**config.mk**
```make
export PLATFORM = asap7
export DESIGN_NAME = neopixel_chain_tx
export DESIGN_NICKNAME = d
export VERILOG_FILES = /design/src/rtl/neopixel_chain_tx.sv
export SDC_FILE = /design/constraint.sdc
export NUM_CORES = 1
export LEC_CHECK = 0
export BUFFER_PORTS_ARGS = -buffer_cell BUFx2_ASAP7_75t_R
export CORE_ASPECT_RATIO = 0.6
export CORE_MARGIN = 1
export CORE_UTILIZATION = 35
export CORNER = BC
export CTS_CLUSTER_SIZE = 40
export DETAILED_ROUTE_END_ITERATION = 16
export GPL_TIMING_DRIVEN = 0
export HOLD_SLACK_MARGIN = 8.0
export SYNTH_ARGS = -nofsm -noshare
export SYNTH_HDL_FRONTEND = slang
export SYNTH_SLANG_ARGS = --single-unit
```
**constraint.sdc**
```tcl
# times in ps, capacitances in fF
create_clock -name clk_16MHz -period 290 [get_ports clk_16MHz]
set_input_delay 0 -clock clk_16MHz [delete_from_list [all_inputs] [get_ports clk_16MHz]]
set_output_delay 0 -clock clk_16MHz [all_outputs]
set_load 2 [all_outputs]
```
**src/rtl/neopixel_chain_tx.sv**
```systemverilog
// Serialises a frame of NBR_PIXELS pixel words onto a single NeoPixel data line,
// followed by a latch gap; a one-entry holding register keeps the bit stream gap-free.
module neopixel_chain_tx #(
  parameter int NBR_PIXELS     = 8,
  parameter int BITS_PER_PIXEL = 24,
  parameter int T0H            = 6,
  parameter int T1H            = 13,
  parameter int TBIT           = 20,
  parameter int TLATCH         = 1280
) (
  input  logic                      clk_16MHz,
  input  logic                      rst,
  input  logic                      start_tx,
  input  logic [BITS_PER_PIXEL-1:0] pix_data,
  input  logic                      pix_valid,
  output logic                      pix_ready,
  output logic                      dout,
  output logic                      busy,
  output logic                      done,
  output logic                      underrun,
  output logic [2:0]                dbg_state
);

  localparam int CW = (TBIT > 1) ? $clog2(TBIT) : 1;
  localparam int BW = (BITS_PER_PIXEL > 1) ? $clog2(BITS_PER_PIXEL) : 1;
  localparam int LW = (TLATCH > 1) ? $clog2(TLATCH) : 1;
  localparam int SW = (NBR_PIXELS > 1) ? $clog2(NBR_PIXELS) : 1;
  localparam int AW = $clog2(NBR_PIXELS + 1);

  localparam logic [CW-1:0] BIT_CYC_LAST = CW'(TBIT - 1);
  localparam logic [CW-1:0] HI_ONE       = CW'(T1H);
  localparam logic [CW-1:0] HI_ZERO      = CW'(T0H);
  localparam logic [BW-1:0] BIT_LAST     = BW'(BITS_PER_PIXEL - 1);
  localparam logic [LW-1:0] LATCH_LAST   = LW'(TLATCH - 1);
  localparam logic [SW-1:0] PIX_LAST     = SW'(NBR_PIXELS - 1);
  localparam logic [AW-1:0] PIX_TOTAL    = AW'(NBR_PIXELS);

  typedef enum logic [2:0] {
    IDLE       = 3'd0,
    WAIT_FIRST = 3'd1,
    SEND       = 3'd2,
    LATCH      = 3'd3,
    DONE       = 3'd4
  } state_t;

  state_t state, state_nx;

  logic [BITS_PER_PIXEL-1:0] shift_q;
  logic [BITS_PER_PIXEL-1:0] hold_q;
  logic                      hold_full;
  logic [CW-1:0]             bit_cnt;
  logic [BW-1:0]             bit_idx;
  logic [LW-1:0]             latch_cnt;
  logic [SW-1:0]             sent_cnt;
  logic [AW-1:0]             acc_cnt;

  logic hs;
  logic bit_end;
  logic pix_end;
  logic last_pix;

  // Handshake: a pixel word transfers on a rising edge where pix_valid and
  // pix_ready are both high; pix_data is captured on that same edge.
  assign hs       = pix_valid && pix_ready;
  assign bit_end  = (bit_cnt == BIT_CYC_LAST);
  assign pix_end  = bit_end && (bit_idx == BIT_LAST);
  assign last_pix = (sent_cnt == PIX_LAST);

  always_ff @(posedge clk_16MHz) begin
    if (rst) state <= IDLE;
    else     state <= state_nx;
  end

  always_comb begin
    state_nx  = state;
    pix_ready = 1'b0;
    case (state)
      IDLE: begin
        if (start_tx) state_nx = WAIT_FIRST;
      end
      WAIT_FIRST: begin
        pix_ready = 1'b1;
        if (pix_valid) state_nx = SEND;
      end
      SEND: begin
        // A full holding register keeps ready low, so it can never refill on the drain edge.
        pix_ready = !hold_full && (acc_cnt < PIX_TOTAL);
        if (pix_end && (last_pix || !(hold_full || (pix_valid && pix_ready))))
          state_nx = LATCH;
      end
      LATCH: begin
        if (latch_cnt == LATCH_LAST) state_nx = DONE;
      end
      DONE: begin
        state_nx = IDLE;
      end
      default: begin
        state_nx = IDLE;
      end
    endcase
  end

  assign busy      = (state != IDLE);
  assign done      = (state == DONE);
  assign dbg_state = state;

  always_ff @(posedge clk_16MHz) begin
    if (rst) begin
      dout      <= 1'b0;
      underrun  <= 1'b0;
      shift_q   <= '0;
      hold_q    <= '0;
      hold_full <= 1'b0;
      bit_cnt   <= '0;
      bit_idx   <= '0;
      latch_cnt <= '0;
      sent_cnt  <= '0;
      acc_cnt   <= '0;
    end else begin
      dout <= (state == SEND) &&
              (bit_cnt < (shift_q[BITS_PER_PIXEL-1] ? HI_ONE : HI_ZERO));
      case (state)
        IDLE: begin
          if (start_tx) begin
            underrun  <= 1'b0;
            hold_full <= 1'b0;
            acc_cnt   <= '0;
            sent_cnt  <= '0;
            bit_cnt   <= '0;
            bit_idx   <= '0;
            latch_cnt <= '0;
          end
        end
        WAIT_FIRST: begin
          if (hs) begin
            shift_q <= pix_data;
            acc_cnt <= acc_cnt + 1'b1;
          end
        end
        SEND: begin
          if (hs) acc_cnt <= acc_cnt + 1'b1;
          if (hs && !pix_end) begin
            hold_q    <= pix_data;
            hold_full <= 1'b1;
          end
          if (bit_end) begin
            bit_cnt <= '0;
            if (pix_end) begin
              bit_idx <= '0;
              if (!last_pix) sent_cnt <= sent_cnt + 1'b1;
              // Next pixel comes from the holding register, or straight from the
              // port when it arrives exactly on the pixel boundary.
              if (hold_full) begin
                shift_q   <= hold_q;
                hold_full <= 1'b0;
              end else if (hs) begin
                shift_q <= pix_data;
              end else if (!last_pix) begin
                underrun <= 1'b1;
              end
            end else begin
              bit_idx <= bit_idx + 1'b1;
              shift_q <= shift_q << 1;
            end
          end else begin
            bit_cnt <= bit_cnt + 1'b1;
          end
        end
        LATCH: begin
          if (latch_cnt == LATCH_LAST) latch_cnt <= '0;
          else                         latch_cnt <= latch_cnt + 1'b1;
        end
        default: begin
        end
      endcase
    end
  end

endmodule

```
==> run_results.csv <==
group,metric,value,unit
worst_setup_path,crit_slowest_cell,"AND4x2",
clocking,hold_buffers,100,
cells_and_area,nets,731,
worst_setup_path,end_kind,"flop",
pwr,ir_worst_vdd,0.003456,V
floorplanning,start_util,0.3628,
floorplanning,num_rows,39,
worst_setup_path,path_delay_family,"simple AND/OR/NAND/NOR gates",
timing,worst-slew-pin-transition,67.57,ps
global_routing,grt_remaining_overflow,0,
timing,setup_viol,0,
timing,fmax,4.006,GHz
logic_synthesis,seq_area_frac_synth,0.3470,
clocking,clock_latency,50,ps
placed_design,placed_area,73.66,um^2
timing,worst_hold_slack,7.875,ps
cells_and_area,mostFrequentLayoutCell,"BUFx2",
logic_synthesis,syn_inst,556,
logic_synthesis,synthesis.area,68.91,um^2
worst_setup_path,crit_chain,"BUFx3 -> NOR2x1 -> AND4x2 -> AO21x1 -> OR2x2 -> BUFx6f -> BUFx4f -> OA211x2 -> BUFx2",
cells_and_area,areaGrowthSynthToFinish,20.59,%
logic_synthesis,synthDistinctLibCells,33,
detailed_routing,drt-vias-per-instance,7.497,
timing,max-slew-margin-rel,0.7888,
clocking,postCtsSetupBuffers,0,
cells_and_area,finish.instance_area,83.09,um^2
clocking,htree_levels,3,
cells_and_area,layout_common_cells,"BUFx2, DFFHQNx1, OR3x1, OA211x2, NAND2x1",
timing,rsz0062_at_grt,"no",
worst_setup_path,critPathKind,"reg2reg",
floorplanning,core-area,189.9,um^2
logic_synthesis,yosys_warnings,1,
detailed_routing,drtAntennaViolNets,0,
clocking,cts_tree,"built",
placed_design,post-dp-hpwl,1.252,mm
global_routing,grt_max_degree,13,
global_routing,grt_pass1_vias,5340,
floorplanning,die_area,258.8,um^2
logic_synthesis,avgSynthCellArea,0.1239,um^2
hold_path,hold_depth,5,
global_routing,grt_pass1_wl,2.739,mm
logic_synthesis,synthesis.nets,584,
pwr,power.total,1.093,mW
detailed_routing,drc,0,
timing,hold_viol,0,
logic_synthesis,ys_ff_latch,82,
worst_setup_path,cp.depth,9,
detailed_routing,dr.pass1.iters,4,
global_routing,grt.total_usage,0.08398,
timing,tns,0,ps
worst_setup_path,max_stage_delay,41,ps
worst_setup_path,critPathRequiredTime,331,ps
clocking,cts-buffers-inserted,9,
clocking,cts.sinks,82,
cells_and_area,layout-drive-gt1-share,0.4484,
placed_design,port_buffers,34,
timing,fin_skew,3.579,ps
floorplanning,ios,36,
clocking,root_buffer,"BUFx4",
timing,period_share,0.8608,
pwr,p_per_area,13150,nW/um^2
placed_design,gp_congestion,0.5917,
clocking,cts_resized,0,
detailed_routing,first_iter_violations,149,
run,cap_viol_max_count,0,
worst_setup_path,worstPathMaxFanout,10,
timing,final_max_slew_viol_count,0,
clocking,clkTransAtPathRegs,21,ps
timing,layout_min_cycle_time,249.6,ps
floorplanning,dieHeight,12.87,um
cells_and_area,n_antenna_cell,0,
worst_setup_path,worstSetupStartpointType,"flop",
hold_path,min_path_type,"in2reg",
detailed_routing,vias,5885,
detailed_routing,wirelength,1.771,mm
pwr,power_leakage,55.56,nW
cells_and_area,final_util,0.4375,
worst_setup_path,critPathBufInv,4,
worst_setup_path,crit_arrival,291,ps
run_status,status,"finished clean",
worst_setup_path,r2r_cells,9,
detailed_routing,wire_per_inst,2.256,um
clocking,clockBufferDepth,2,
floorplanning,die_w,20.11,um
==> metrics by stage <==
stage / worst slack [ps] / instances
floorplan: 68.62 / 556
global placement: 54.17 / 668
detailed placement: 52.18 / 668
CTS: 44.45 / 783
global route: 34.13 / 785
finish: 40.38 / 785
==> worst paths after layout <==
check | slack [ps] | to | start
worst max-delay path | 40 | hold_q[13] | bit_cnt[1]
worst max register to register | 40 | hold_q[13] | bit_cnt[1]
worst min register to register | 37 | sent_cnt[2] | sent_cnt[2]
worst min-delay path | 8 | hold_q[8] | pix_data[8]
==> Yosys cell counts, drive strengths merged <==
cell | count | share of area
AOI21 | 11 | 0.019
XOR2 | 2 | 0.0047
AO221 | 9 | 0.019
AND5 | 7 | 0.012
OR5 | 2 | 0.0034
AO21 | 38 | 0.048
BUF | 44 | 0.051
OA21 | 28 | 0.041
OR3 | 60 | 0.076
DFFHQN | 82 | 0.35
XNOR2 | 3 | 0.0070
OR2 | 8 | 0.010
AO32 | 1 | 0.0017
OAI21 | 10 | 0.017
INV | 44 | 0.028
OA211 | 53 | 0.090
AND3 | 11 | 0.014
NOR2 | 33 | 0.043
OR4 | 8 | 0.012
NAND2 | 47 | 0.061
AND4 | 16 | 0.024
AOI211 | 17 | 0.043
AND2 | 22 | 0.029
==> layout make-up <==
cell class	instances	area, um^2
fillers	948	106.8
flip-flops and latches	82	23.91
clock buffers	15	1.997
multi-input cells	386	39.57
plain buffers	44	3.485
inverters	44	1.939
well taps	78	2.274
repair buffers	136	9.914
==> registers in the layout, summed over array words and instances, names as in the netlist <==
signal and flops:
hold_full 1, bit_cnt 5, underrun 1, hold_q 24, acc_cnt 4, shift_q 24
bit_idx 5, dbg_state 3, dout 1, latch_cnt 11, sent_cnt 3
==> routing by layer <==
layer / track usage / wire length, um
M7: 0 / 0
M6: 0 / 0
M5: 0.01066 / 20
M4: 0.02773 / 163
M3: 0.1538 / 775
M2: 0.2168 / 810
==> report_power, final <==
group	switching, mW	internal, mW
registers	0.0141	0.455
logic	0.148	0.152
clock network	0.148	0.175
total	0.310	0.782
==> worst register-to-register path, stage delays in order (launching register included) <==
cell and delay [ps]:
DFFHQNx1 36, BUFx3 20, NOR2x1 16, AND4x2 41, AO21x1 27, OR2x2 24, BUFx6f 18, BUFx4f 25
OA211x2 23, BUFx2 13
==> kinds of logic (layout without fill, tap and decap cells) <==
group | Yosys count | in the layout | synth area share
and+or+nand+nor | 214 | 214 | 0.2837
AOI/OAI and AO/OA | 167 | 167 | 0.2789
buffers and inverters | 88 | 239 | 0.07871
DFF | 82 | 82 | 0.3470
xor gates and xnor gates | 5 | 5 | 0.01164
Note: power is estimated with default switching activity, not from simulation.
